[src/rtl/seg_mux_capture.sv]
// -----------------------------------------------------------------------------
// seg_mux_capture
//   Receive end of a dual-digit time-multiplexed 7-segment bus. The enables and
//   segments are synchronised, then a word must hold steady for SETTLE_CYCLES
//   consecutive samples before it is captured. A captured pattern is decoded
//   back to its hex nibble and stored in the digit register selected by the
//   enable. Once both digits have been captured, the pair is offered to a
//   consumer through valid/ack.
//
// Optional feature:
//   SEG_CAPTURE_ERRCNT_EN  when defined, err_count is a saturating count of err
//                          pulses. When undefined, err_count is tied to zero.
//
// Ports:
//   clk        in   1  system clock, rising edge
//   reset      in   1  synchronous active-high reset, clears all state
//   en_n       in   2  digit enables, active-low (bit0 = digit0, bit1 = digit1)
//   seg        in   7  segments, active-low (bit0 = a ... bit6 = g)
//   ack        in   1  consumer accepts the current pair (only while valid=1)
//   digit0     out  4  last decoded digit0 nibble
//   digit1     out  4  last decoded digit1 nibble
//   sum        out  5  digit0 + digit1
//   valid      out  1  both digits captured since the last accepted pair
//   err        out  1  one-cycle pulse: illegal enable or undecodable pattern
//   err_count  out  8  saturating error count (zero unless feature enabled)
// -----------------------------------------------------------------------------
module seg_mux_capture #(
   parameter int SETTLE_CYCLES = 4
) (
   input  logic       clk,
   input  logic       reset,
   input  logic [1:0] en_n,
   input  logic [6:0] seg,
   input  logic       ack,
   output logic [3:0] digit0,
   output logic [3:0] digit1,
   output logic [4:0] sum,
   output logic       valid,
   output logic       err,
   output logic [7:0] err_count
);

   localparam int CNT_W = $clog2(SETTLE_CYCLES + 1);

   typedef enum logic [1:0] {
      S_IDLE   = 2'd0,
      S_SETTLE = 2'd1,
      S_HOLD   = 2'd2
   } state_t;

   // Returns {decodable, nibble} for an active-low segment pattern.
   function automatic logic [4:0] seg_decode(input logic [6:0] s);
      logic [4:0] d;
      case (s)
         7'h40:   d = 5'h10;
         7'h79:   d = 5'h11;
         7'h24:   d = 5'h12;
         7'h30:   d = 5'h13;
         7'h19:   d = 5'h14;
         7'h12:   d = 5'h15;
         7'h02:   d = 5'h16;
         7'h78:   d = 5'h17;
         7'h00:   d = 5'h18;
         7'h10:   d = 5'h19;
         7'h08:   d = 5'h1A;
         7'h03:   d = 5'h1B;
         7'h46:   d = 5'h1C;
         7'h21:   d = 5'h1D;
         7'h06:   d = 5'h1E;
         7'h0E:   d = 5'h1F;
         default: d = 5'h00;
      endcase
      return d;
   endfunction

   // p0/p1 form the synchroniser; p2 is the previous synchronised sample.
   logic [1:0]     r_en_p0, r_en_p1, r_en_p2;
   logic [6:0]     r_seg_p0, r_seg_p1, r_seg_p2;
   state_t         r_state, w_state_nx;
   logic [CNT_W-1:0] r_cnt, w_cnt_nx;
   logic [3:0]     r_d0, r_d1, w_d0_nx, w_d1_nx;
   logic [1:0]     r_mask, w_mask_nx;
   logic           r_err, w_err_nx;
   logic           w_changed, w_capture, w_illegal;
   logic [4:0]     w_dec;

   assign valid  = (r_mask == 2'b11);
   assign digit0 = r_d0;
   assign digit1 = r_d1;
   assign sum    = {1'b0, r_d0} + {1'b0, r_d1};
   assign err    = r_err;

   always_comb begin
      w_state_nx = r_state;
      w_cnt_nx   = r_cnt;
      w_capture  = 1'b0;
      w_illegal  = 1'b0;
      w_changed  = ({r_en_p1, r_seg_p1} != {r_en_p2, r_seg_p2});

      if (r_en_p1 == 2'b11) begin
         w_state_nx = S_IDLE;
         w_cnt_nx   = '0;
      end else if (r_en_p1 == 2'b00) begin
         // Flag only the first cycle of a both-driven episode so a long
         // contention burst produces a single error pulse.
         w_state_nx = S_IDLE;
         w_cnt_nx   = '0;
         w_illegal  = (r_en_p2 != 2'b00);
      end else begin
         case (r_state)
            S_IDLE: begin
               w_state_nx = S_SETTLE;
               w_cnt_nx   = CNT_W'(1);
            end
            S_SETTLE: begin
               if (w_changed) begin
                  w_state_nx = S_SETTLE;
                  w_cnt_nx   = CNT_W'(1);
               end else if ((r_cnt + CNT_W'(1)) == CNT_W'(SETTLE_CYCLES)) begin
                  w_capture  = 1'b1;
                  w_state_nx = S_HOLD;
                  w_cnt_nx   = '0;
               end else begin
                  w_cnt_nx   = r_cnt + CNT_W'(1);
               end
            end
            S_HOLD: begin
               if (w_changed) begin
                  w_state_nx = S_SETTLE;
                  w_cnt_nx   = CNT_W'(1);
               end
            end
            default: begin
               w_state_nx = S_IDLE;
               w_cnt_nx   = '0;
            end
         endcase

         // With a one-sample settle window, the first sample already settles.
         if (SETTLE_CYCLES == 1 && w_state_nx == S_SETTLE) begin
            w_capture  = 1'b1;
            w_state_nx = S_HOLD;
            w_cnt_nx   = '0;
         end
      end
   end

   always_comb begin
      w_dec     = seg_decode(r_seg_p1);
      w_d0_nx   = r_d0;
      w_d1_nx   = r_d1;
      // Acceptance clears first so a capture on the same edge starts a new pair.
      w_mask_nx = (ack && valid) ? 2'b00 : r_mask;
      w_err_nx  = w_illegal || (w_capture && !w_dec[4]);
      if (w_capture && w_dec[4]) begin
         if (r_en_p1 == 2'b10) begin
            w_d0_nx      = w_dec[3:0];
            w_mask_nx[0] = 1'b1;
         end else begin
            w_d1_nx      = w_dec[3:0];
            w_mask_nx[1] = 1'b1;
         end
      end
   end

   always_ff @(posedge clk) begin
      if (reset) begin
         r_en_p0  <= 2'b11;
         r_en_p1  <= 2'b11;
         r_en_p2  <= 2'b11;
         r_seg_p0 <= 7'h7F;
         r_seg_p1 <= 7'h7F;
         r_seg_p2 <= 7'h7F;
         r_state  <= S_IDLE;
         r_cnt    <= '0;
         r_d0     <= 4'd0;
         r_d1     <= 4'd0;
         r_mask   <= 2'b00;
         r_err    <= 1'b0;
      end else begin
         r_en_p0  <= en_n;
         r_seg_p0 <= seg;
         r_en_p1  <= r_en_p0;
         r_seg_p1 <= r_seg_p0;
         r_en_p2  <= r_en_p1;
         r_seg_p2 <= r_seg_p1;
         r_state  <= w_state_nx;
         r_cnt    <= w_cnt_nx;
         r_d0     <= w_d0_nx;
         r_d1     <= w_d1_nx;
         r_mask   <= w_mask_nx;
         r_err    <= w_err_nx;
      end
   end

`ifdef SEG_CAPTURE_ERRCNT_EN
   logic [7:0] r_err_cnt;

   always_ff @(posedge clk) begin
      if (reset) begin
         r_err_cnt <= 8'd0;
      end else if (w_err_nx && (r_err_cnt != 8'hFF)) begin
         r_err_cnt <= r_err_cnt + 8'd1;
      end
   end

   assign err_count = r_err_cnt;
`else
   assign err_count = 8'd0;
`endif

endmodule

[config.mk]
export PLATFORM = asap7
export DESIGN_NAME = seg_mux_capture
export DESIGN_NICKNAME = d
export VERILOG_FILES = /design/src/rtl/seg_mux_capture.sv
export SDC_FILE = /design/constraint.sdc
export NUM_CORES = 1
export LEC_CHECK = 0
export BUFFER_PORTS_ARGS = -buffer_cell BUFx2_ASAP7_75t_R
export CAP_MARGIN = 40
export CORE_ASPECT_RATIO = 1.1
export CORE_MARGIN = 1
export CORE_UTILIZATION = 52
export CORNER = TC
export CTS_CLUSTER_DIAMETER = 20
export CTS_CLUSTER_SIZE = 20
export DETAILED_ROUTE_END_ITERATION = 8
export PLACE_DENSITY = 0.77
export SLEW_MARGIN = 20
export SYNTH_ARGS = -nofsm -noshare
export SYNTH_HDL_FRONTEND = slang
export SYNTH_SLANG_ARGS = --single-unit
[constraint.sdc]
# times in ps, capacitances in fF
create_clock -name clk -period 273 [get_ports clk]
set_input_delay 13.65 -clock clk [delete_from_list [all_inputs] [get_ports clk]]
set_output_delay 13.65 -clock clk [all_outputs]
set_load 2 [all_outputs]
### Word-level counts from Yosys, hierarchy flattened

Cells that the tools add are included.

| word-level totals | value |
|---|---|
| latch bits | 0 |
| logic and storage cells | 72 |
| memory bits (writable) | 0 |
| memories | 0 |
| bits of input ports | 12 |
| flip-flop bits (word level) | 43 |
| output and inout bits | 23 |
| bits in read-only memories | 0 |

| cells by class | value |
|---|---|
| add/sub/neg operators | 2 |
| bitwise logic cells | 1 |
| divide/modulo/power cells | 0 |
| order comparisons | 0 |
| reduce and logical (&&, ||, !) cells | 13 |
| multiplexer cells | 20 |
| equality and inequality tests | 24 |
| multipliers | 0 |
| shifts and indexed selects | 0 |

Operator list:

| operator | count |
|---|---|
| $pmux W5 S16 | 1 |
| $eq A7 B7 Y1 const B | 4 |
| $eq A7 B5 Y1 const B | 3 |
| $eq A7 B6 Y1 const B | 3 |
| $eq A7 B2 Y1 const B | 2 |
| $eq A7 B4 Y1 const B | 2 |
| $mux W2 | 5 |
| $mux W1 | 9 |
| $mux W3 | 3 |
| $ne A9 B9 Y1 | 1 |
| $pmux W3 S3 | 1 |
| $eq A2 B2 Y1 const B | 4 |
| $eq A7 B3 Y1 const B | 1 |
| $logic_not A7 Y1 | 1 |
| $pmux W2 S3 | 1 |
| $reduce_and A2 Y1 | 3 |
| $add A4 B4 Y5 | 1 |
| $logic_not A2 Y1 | 2 |
| $add A3 B1 Y3 const B | 1 |
| $eq A3 B3 Y1 const B | 1 |
| $logic_and A1 B1 Y1 | 3 |
| $ne A3 B3 Y1 const B | 1 |
| $reduce_or A3 Y1 | 1 |
| $eq A2 B1 Y1 const B | 1 |
| 5 further kinds | 5 |

### Logic depth before layout (Yosys ltp)

Gate-level depths: netlist of the first run.

| depth | value |
|---|---|
| depth after elaboration | 9 |
| mapped depth | 8 |

### Worst setup path after synthesis of the first run

No wires, ideal clock.

| timing path | value |
|---|---|
| kind | register to register |
| from | register r_seg_p1[2] |
| to | register r_d1[0], in the netlist digit1[0] |
| arrival | 286.6 ps |
| required time | 254.2 ps |
| cell stages (with the launch flop) | 8 |
| buffers on the path | 1 |
| setup time | 18.8 ps |
| path slack | -32.4 ps |
| clock period less this slack | 305.4 ps |
| cells stage by stage | DFFHQNx1 -> BUFx6f -> XOR2x1 -> OR3x1 -> OR3x1 -> OR5x2 -> AOI21x1 -> OA21x2 |

| on the way | value |
|---|---|
| longest elaborated chain between the ends | 7 |
| elaborated cells on any way between the ends | 24 |
| those cells by class | 16 x eq/ne; 5 x mux; 3 x reduce/logical |

Ends and longest elaborated chain:

| what | line | source |
|---|---|---|
| start: declaration | 78 | `logic [6:0] r_seg_p0, r_seg_p1, r_seg_p2;` |
| start signal: assignment | 184 | `r_seg_p1 <= r_seg_p0;` |
| $ne A9 B9 Y1 | 98 | `w_changed = ({r_en_p1, r_seg_p1} != {r_en_p2, r_seg_p2});` |
| $mux W1 | 116 | `if (w_changed) begin` |
| $mux W1 | 110 | `case (r_state)` |
| $mux W1 | 103 | `end else if (r_en_p1 == 2'b00) begin` |
| $mux W1 | 100 | `if (r_en_p1 == 2'b11) begin` |
| $logic_and A1 B1 Y1 | 155 | `if (w_capture && w_dec[4]) begin` |
| $reduce_and A2 Y1 (no line) | n/a |  |
| end signal: assignment | 190 | `r_d1 <= w_d1_nx;` |
| end: declaration | 81 | `logic [3:0] r_d0, r_d1, w_d0_nx, w_d1_nx;` |

Parallel ways exist; a longest one is shown, timed or not.
A chain may end at the register's enable or synchronous reset.

### Worst setup path after layout of the first run

| timing path | value |
|---|---|
| from | register r_d1[0], in the netlist digit1[0] |
| to | output sum[3] |

| on the way | value |
|---|---|
| longest elaborated chain between the ends | 1 |

Ends and longest elaborated chain:

| what | line | source |
|---|---|---|
| $add A4 B4 Y5 | 90 | `assign sum = {1'b0, r_d0} + {1'b0, r_d1};` |
| end: declaration | 37 | `output logic [4:0] sum,` |

Every way passes these cells.

==> results of run 1 <==
[power breakdown]
part	leakage, nW	switching [mW]	total (mW)	internal [mW]
Combinational	34.6	0.0248	0.0531	0.0283
Sequential	9.43	0.00341	0.192	0.189
Clock	0.486	0.0583	0.0822	0.0239
[placed cells by master, fill, tap and decap left out, types with 10 or more instances in the layout]
master    Yosys  layout
BUFx2        15      51
BUFx3         1      47
DFFHQNx1     43      43
INVx1        37      35
NAND2x1      21      21
OA21x2       17      17
NOR2x1       13      13
OR2x2        12      12
AND4x1       11      11
AO22x1       10      10
[cell type report]
| type | instances | area (µm²) |
|---|---|---|
| fill | 333 | 20.1 |
| sequential | 43 | 12.5 |
| inverter | 38 | 1.71 |
| multi-input combinational | 159 | 18.4 |
| clock inverter | 1 | 0.0729 |
| clock buffer | 6 | 0.437 |
| tap | 62 | 1.81 |
| timing repair buffer | 101 | 8.68 |
| tie | 8 | 0.350 |
[final timing paths]
kind	end	slack, ps
worst max register to register	digit0[1]	-30
worst min-delay path	r_en_p0[0]	9
worst min register to register	r_seg_p1[4]	40
worst max-delay path	sum[3]	-32
[critical path: stages (launching register included)]
cell,delay [ps]
DFFHQNx1,63
NOR2x1,20
FAx1,23
INVx1,17
FAx1,24
INVx1,17
FAx1,40
INVx1,13
BUFx3,19
[per-stage QoR]
step / instances / power, mW / util
6_report: 418 / 0.328 / 0.686
5_1_grt: 418 / 0.336 / 0.686
4_1_cts: 416 / 0.327 / 0.683
3_5_place_dp: 380 / 0.246 / 0.634
3_3_place_gp: 380 / 0.246 / 0.634
2_1_floorplan: 268 / 0.235 / -
[registers in the layout (all words and copies together) (netlist names)]
| signal | cells |
|---|---|
| r_seg_p1 | 7 |
| digit1 | 4 |
| r_seg_p2 | 7 |
| r_seg_p0 | 7 |
| r_en_p2 | 2 |
| digit0 | 4 |
| err | 1 |
| r_state | 2 |
| r_cnt | 3 |
| r_en_p1 | 2 |
| r_en_p0 | 2 |
| r_mask | 2 |
[cell families (layout without fill, tap and decap cells)]
group | Yosys count | after routing | share of synthesized area
other | 1 | 8 | 0.00128
AO/OA/AOI/OAI | 57 | 57 | 0.222
XOR/XNOR | 10 | 10 | 0.0473
flip-flops | 43 | 43 | 0.366
AND/OR/NAND/NOR | 89 | 89 | 0.245
adder cells (fa/ha/maj) | 3 | 3 | 0.0179
buffers and inverters | 58 | 146 | 0.101
[layer usage]
layer,GRT usage,part of all wire,vias up
M1,-,-,1047
M2,0.140,0.36,1296
M3,0.187,0.56,93
M4,0.0223,0.059,14
M5,0.0162,0.020,0
M6,0,0,0
M7,0,0,-
[what timing repair did]
| action | CTS | global route |
|---|---|---|
| hold buffers | 20 | 1 |
| setup buffers | 8 | 1 |
| hold endpoints to repair | 11 | 1 |
| setup endpoints to repair | 14 | 17 |
| pin swaps | 11 | 9 |
| resized for setup | 7 | 2 |
| gates cloned | 1 | 0 |
==> flow_summary.json, run 1 <==
{
  "maxSlewViolCount": 0,
  "placed_cell_area_um2": 40.7,
  "seq_area_frac_synth": 0.366,
  "clock_path_buffers": 2,
  "ys_top_cells_by_count": "DFFHQNx1, INVx1, NAND2x1",
  "setup_violations": 13,
  "cts_tree": "built",
  "crit_path_max_fanout": 2,
  "crit_start": "digit1[0]",
  "timing.final.crit_period_ps": 305,
  "wire_per_inst_um": 1.46,
  "clock-sinks": 43,
  "grt_first_pass_wirelength_um": 1040,
  "yosys.area.top_type": "DFFHQNx1",
  "rsz0062_at_grt": "true",
  "fin_worst_skew_ps": 4.41,
  "die_h_um": 10.5,
  "violations": "setup timing",
  "synth.distinct_cells": 32,
  "port-buffer-count": 26,
  "async_reset_ff_frac": 0,
  "die_area_um2": 102,
  "tns_ps": -342,
  "timing.fmax_ghz": 3.27,
  "crit_type": "reg2out",
  "synth_most_common_cell": "DFFHQNx1",
  "finalCritPeriodShare": 1.12,
  "drv_cap": 0,
  "start_kind": "flop",
  "vias": 2450,
  "worstReg2RegStart": "r_seg_p1[2]",
  "wl_m4_um": 36,
  "gp_congestion": 0.529,
  "wl_m2_um": 218,
  "antenna_cells": 0,
  "dr.pass1.iters": 3,
  "m3_length_um": 343,
  "hold_viol": 0,
  "core_area_um2": 64.2,
  "finalWorstSetupSlack_ps": -32.4,
  "grt_remaining_overflow": 0,
  "wl_um": 611,
  "fin_area_um2": 44.0,
  "hold_depth": 4,
  "post-dp-hpwl_um": 468,
  "start_util": 0.533,
  "drc": 0,
  "grt_start_max_net_pins": 20,
  "numCtsBuffers": 5,
  "routed_via_density": 5.86,
  "final_layout_size_suffix_gt1_frac": 0.489,
  "worstHoldStart": "en_n[0]",
  "max_slew_margin": 0.825,
  "rows": 31,
  "crit_path_end_kind": "output pin",
  "rr_worst_depth": 6,
  "yosys_warnings": 1,
  "die_x_um": 9.74,
  "h-tree-depth": 2,
  "area_growth_pct": 28.6,
  "p_leak_nw": 44.5,
  "peakVddDrop_mv": 2.28,
  "drt_iter0_markers": 47,
  "io_pins": 35,
  "yosys-top-cells-area": "DFFHQNx1, NAND2x1, OA21x2",
  "powerDensity_nw_per_um2": 7440,
  "tightest_slew_ps": 55.9,
  "synth_area_um2": 34.2,
  "ant_nets": 0,
  "grt.total_usage": 0.0766,
  "syn_inst": 261,
  "ys.flop_type": "DFFHQNx1",
  "holdWs_ps": 9.47,
  "ys_ff_latch": 43,
  "final_nets": 371,
  "place_ws_ps": -33.7,
  "cp.required_ps": 259,
  "syn_avg_cell_area_um2": 0.131,
  "grt_pass1_vias": 2499,
  "hold_class": "in2reg",
  "cts-root-buf": "BUFx2",
  "synth.top_cell.area_share": 0.366,
  "status": "finished with violations",
  "cp.arrival_ps": 292,
  "cts.reportedPaths.clkPinSlew_ps": 37,
  "insertion_delay_ps": 54
}
(Power assumes the default switching activity.)
==> run 2, diff against run 1 <==
Settings changed: REMOVE_ABC_BUFFERS set to 1.
==> run 2 against run 1 <==
The run still ends with setup timing unresolved. Clock skew up 0.88 ps. Via count up 0.61%. Wire length decreased by 2.1%. First-iteration DRC count grew 17%. Count of clock-buffer cells in the layout did not move. Largest power group unchanged. Highest routed layer unchanged.
==> flow_summary.json, run 2 (same netlist as run 1, synthesis figures left out) <==
{
  "max_slew_margin": 0.732,
  "peakVddDrop_mv": 2.95,
  "io_pins": 35,
  "clock_path_buffers": 2,
  "crit_path_max_fanout": 7,
  "rsz0062_at_grt": "true",
  "r2r_end": "digit0[1]",
  "hold_end": "r_en_p1[0]",
  "final_core_util": 0.690,
  "m3_length_um": 337,
  "die_h_um": 10.5,
  "h-tree-depth": 2,
  "rows": 31,
  "grt_pass1_vias": 2378,
  "port-buffer-count": 26,
  "wl_m4_um": 34,
  "drv_cap": 0,
  "grt_start_max_net_pins": 20,
  "powerDensity_nw_per_um2": 8190,
  "start_util": 0.533,
  "fin_area_um2": 44.3,
  "cpPeakStageDelay_ps": 85,
  "timing.fmax_ghz": 3.26,
  "maxSlewViolCount": 0,
  "die_x_um": 9.74,
  "setup_violations": 18,
  "routed_via_density": 5.95,
  "instances_no_fill": 414,
  "cts.reportedPaths.clkPinSlew_ps": 38,
  "drc": 0,
  "area_growth_pct": 29.3,
  "gp_congestion": 0.528,
  "final_cell_mix": "BUFx2, BUFx3, DFFHQNx1",
  "finalCritPeriodShare": 1.13,
  "cp_slowest_cell": "DFFHQNx2",
  "cp.arrival_ps": 351,
  "final_layout_size_suffix_gt1_frac": 0.491,
  "wl_um": 598,
  "placed_cell_area_um2": 40.6,
  "cp.required_ps": 317,
  "worstPathCellList": "AND2x4 -> AO32x1 -> AOI21x1 -> AND4x2 -> BUFx3 -> AO211x2 -> OA21x2",
  "status": "finished with violations",
  "cts-root-buf": "BUFx2",
  "dr.pass1.iters": 2,
  "numCtsBuffers": 5,
  "vias": 2465,
  "grt_first_pass_wirelength_um": 983,
  "worstHoldStart": "reset",
  "die_area_um2": 102,
  "clock-sinks": 43,
  "multi_input_area_um2": 18.7,
  "critPathBufInv": 1,
  "cts_tree": "built",
  "wire_per_inst_um": 1.44,
  "fin_worst_skew_ps": 5.29,
  "post-dp-hpwl_um": 459,
  "worstReg2RegStart": "r_seg_p1[2]",
  "hold_viol": 0,
  "violations": "setup timing",
  "top_regs": "r_seg_p0 (7), r_seg_p1 (7), r_seg_p2 (7)",
  "mostFrequentLayoutCell": "BUFx2",
  "path_delay_family": "compound AO/OA/AOI/OAI gates",
  "place_inst": 379,
  "crit_path_end_kind": "flop",
  "hold_depth": 3,
  "seqCellArea_um2": 12.6,
  "start_kind": "flop",
  "insertion_delay_ps": 56,
  "rr_worst_depth": 7,
  "crit_type": "reg2reg",
  "tightest_slew_ps": 85.7,
  "wl_m2_um": 212,
  "antenna_cells": 0,
  "reg2reg_slack_ps": -34,
  "drt_iter0_markers": 55,
  "hold_class": "in2reg",
  "finalWorstSetupSlack_ps": -34.1,
  "grt.total_usage": 0.0734,
  "ant_nets": 0,
  "p_total_mw": 0.363,
  "n_fill_cell": 336,
  "final_nets": 367,
  "p_leak_nw": 44.9,
  "crit_start": "r_seg_p1[2]",
  "core_area_um2": 64.2,
  "grt_remaining_overflow": 0,
  "timing.final.crit_period_ps": 307
}
run 2: layer usage:
metal / track usage / up-vias / part of all wire
M4: 0.0234 / 17 / 0.057
M6: 0 / 0 / 0
M5: 0.0228 / 0 / 0.023
M3: 0.175 / 98 / 0.56
M2: 0.131 / 1312 / 0.35
M1: - / 1038 / -
M7: 0 / - / 0
run 2: where the power goes:
part	switching, mW	total [mW]	leakage [nW]	internal (mW)
clock	0.0600	0.116	1.13	0.0565
combinational	0.0247	0.0538	34.3	0.0291
sequential	0.00372	0.193	9.48	0.189
total	0.0884	0.363	44.9	0.274
run 2: worst min-delay path, delay by kind of cell:
kind	cells	cell delay, ps
and+or+nand+nor	1	14
buffers and inverters	2	49
run 2: layout make-up:
class,count,area share
clock inverters,1,0.00165
clock buffers,6,0.0181
multi-input cells,159,0.422
flip-flops and latches,43,0.284
tie cells,8,0.00791
repair buffers,97,0.188
well taps,62,0.0408
inverters,38,0.0382
run 2: per-stage QoR:
step           hold WS (ps)  TNS [ps]  worst slack, ps
2_1_floorplan          23.4      -633            -58.2
3_3_place_gp           39.9      -378            -39.7
3_5_place_dp           40.1      -408            -44.0
4_1_cts                1.08      -436            -39.3
5_1_grt                3.43      -577            -52.7
6_report               2.16      -446            -34.1
run 2: worst max-delay path by stage:
stage / cells after the start / end / slack [ps]
finish: 7 / digit0[1] / -34
global route: 8 / sum[3] / -53
CTS: 8 / sum[3] / -39
detailed placement: 8 / digit0[1] / -44
global placement: 8 / digit1[1] / -40
floorplan: 6 / r_mask[1] / -58
run 2: repair_timing:
action | CTS | global route
hold buffers | 19 | 1
setup endpoints to repair | 16 | 17
resized for setup | 5 | 8
hold endpoints to repair | 10 | 1
pin swaps | 12 | 15
setup buffers | 3 | 4
cloned | 0 | 1
==> run 3, diff against run 2 <==
Settings changed: SETUP_SLACK_MARGIN set to 40.0.
==> run 3 against run 2 <==
The flow still finishes with violations (setup timing). First-iteration DRC count decreased by 1.8%. Critical path depth unchanged. Power about the same. Design area about the same. Worst hold slack improved by 0.32 ps. Wire length decreased by 0.17%. Global-route usage unchanged. Critical endpoint unchanged.
==> flow_summary.json, run 3 (same netlist as run 1, synthesis figures left out) <==
{
  "status": "finished with violations",
  "violations": "setup timing",
  "die_h_um": 10.5,
  "h-tree-depth": 2,
  "start_kind": "flop",
  "grt.total_usage": 0.0734,
  "multi_input_area_um2": 18.7,
  "cp.arrival_ps": 351,
  "wl_um": 597,
  "numCtsBuffers": 5,
  "antenna_cells": 0,
  "finalCritPeriodShare": 1.12,
  "holdWs_ps": 2.47,
  "io_pins": 35,
  "hold_class": "in2reg",
  "finalWorstSetupSlack_ps": -34.1,
  "wl_m2_um": 211,
  "cts-root-buf": "BUFx2",
  "combPwrFrac": 0.148,
  "crit_path_end_kind": "flop",
  "fin_worst_skew_ps": 5.23,
  "clock_power_share": 0.321,
  "top_regs": "r_seg_p0 (7), r_seg_p1 (7), r_seg_p2 (7)",
  "clock-sinks": 43,
  "crit_path_max_fanout": 7,
  "dr.pass1.iters": 2,
  "fin_area_um2": 44.3,
  "instances_no_fill": 414,
  "peakVddDrop_mv": 2.95,
  "hold_depth": 3,
  "gp_congestion": 0.528,
  "grt_remaining_overflow": 0,
  "drc": 0,
  "crit_type": "reg2reg",
  "p_leak_nw": 45.0,
  "drt_iter0_markers": 54,
  "worstHoldStart": "reset",
  "post-dp-hpwl_um": 459,
  "insertion_delay_ps": 55,
  "timing.fmax_ghz": 3.26,
  "reg2reg_slack_ps": -34,
  "ant_nets": 0,
  "highest_layer": "M5",
  "die_x_um": 9.74,
  "p_total_mw": 0.363,
  "powerDensity_nw_per_um2": 8190,
  "final_nets": 367,
  "grt_pass1_vias": 2378,
  "cp_slowest_cell": "DFFHQNx2",
  "final_core_util": 0.690,
  "vias": 2471,
  "final_layout_size_suffix_gt1_frac": 0.494,
  "critPathBufInv": 1,
  "r2r_end": "digit0[1]",
  "path_delay_family": "compound AO/OA/AOI/OAI gates",
  "grt_first_pass_wirelength_um": 983,
  "max_slew_margin": 0.734,
  "drv_cap": 0,
  "rows": 31,
  "m3_length_um": 337,
  "place_inst": 379,
  "cts_tree": "built",
  "wl_m4_um": 34,
  "die_area_um2": 102,
  "worstReg2RegStart": "r_seg_p1[2]",
  "final_cell_mix": "BUFx2, BUFx3, DFFHQNx1",
  "switching_share": 0.243,
  "grt_start_max_net_pins": 20,
  "mostFrequentLayoutCell": "BUFx2",
  "rr_worst_depth": 7,
  "cp.required_ps": 317,
  "core_area_um2": 64.2,
  "clock_path_buffers": 2,
  "seqCellArea_um2": 12.6,
  "area_growth_pct": 29.4,
  "timing.final.crit_period_ps": 307,
  "hold_end": "r_en_p1[0]",
  "start_util": 0.533,
  "internal_power_mw": 0.274,
  "cpPeakStageDelay_ps": 85,
  "port-buffer-count": 26,
  "seqPwrFrac": 0.531,
  "maxSlewViolCount": 0,
  "wire_per_inst_um": 1.44,
  "n_fill_cell": 336,
  "setup_violations": 18,
  "hold_viol": 0,
  "cts.reportedPaths.clkPinSlew_ps": 38,
  "tightest_slew_ps": 85.2,
  "routed_via_density": 5.97,
  "rsz0062_at_grt": "true",
  "power.switching_mw": 0.0882,
  "placed_cell_area_um2": 40.6,
  "worstPathCellList": "AND2x4 -> AO32x1 -> AOI21x1 -> AND4x2 -> BUFx3 -> AO211x2 -> OA21x2"
}
[run 3: cell count changes in the layout (fill, tap and decap cells not counted)]
cell	before	now
BUFx2	49	48
INVx2	2	3
BUFx3	45	46
INVx1	36	35
[run 3: worst max-delay path by stage]
| stage | from | endpoint | slack (ps) | cells after the start |
|---|---|---|---|---|
| after floorplan | r_seg_p1[5] | r_mask[1] | -58 | 6 |
| after global placement | r_seg_p1[2] | digit1[1] | -40 | 8 |
| after detailed placement | r_seg_p1[2] | digit0[1] | -44 | 8 |
| after CTS | digit1[0] | sum[3] | -39 | 8 |
| after global routing | digit1[0] | sum[3] | -53 | 8 |
| final | r_seg_p1[2] | digit0[1] | -34 | 7 |
[run 3: worst min-delay path, cell delays in order]
cell,delay (ps)
BUFx2,16
INVx1,33
NAND2x1,14
[run 3: cell type report]
cell class / instances / share of cell area
timing repair buffer: 97 / 0.188
multi-input combinational: 159 / 0.422
clock inverter: 1 / 0.00165
tie: 8 / 0.00790
inverter: 38 / 0.0385
sequential: 43 / 0.283
clock buffer: 6 / 0.0181
tap: 62 / 0.0408
[run 3: per-stage QoR]
stage / worst slack [ps] / setup TNS (ps)
floorplan: -58.2 / -633
global placement: -39.7 / -378
detailed placement: -44.0 / -408
CTS: -39.3 / -436
global route: -52.7 / -575
finish: -34.1 / -442
[run 3: power groups by stage]
stage | sequential (mW) | clock, mW | combinational [mW]
2_1_floorplan | 0.204 | 0 | 0.0254
6_report | 0.193 | 0.116 | 0.0538
4_1_cts | 0.192 | 0.118 | 0.0499
3_3_place_gp | 0.200 | 0 | 0.0451
5_1_grt | 0.193 | 0.123 | 0.0560
3_5_place_dp | 0.201 | 0 | 0.0454
[run 3: timing repair]
| action | 4_1_cts | 5_1_grt |
|---|---|---|
| gates cloned | 0 | 1 |
| gates resized for setup | 8 | 7 |
| setup endpoints to repair | 20 | 20 |
| setup buffers | 3 | 4 |
| pin swaps | 14 | 14 |
| hold buffers | 19 | 1 |
| hold endpoints to repair | 10 | 1 |
[run 3: metal layers]
metal | GRT usage | vias to the layer above
M1 | - | 1038
M2 | 0.131 | 1318
M3 | 0.175 | 99
M4 | 0.0234 | 16
M5 | 0.0228 | 0
M6 | 0 | 0
M7 | 0 | -
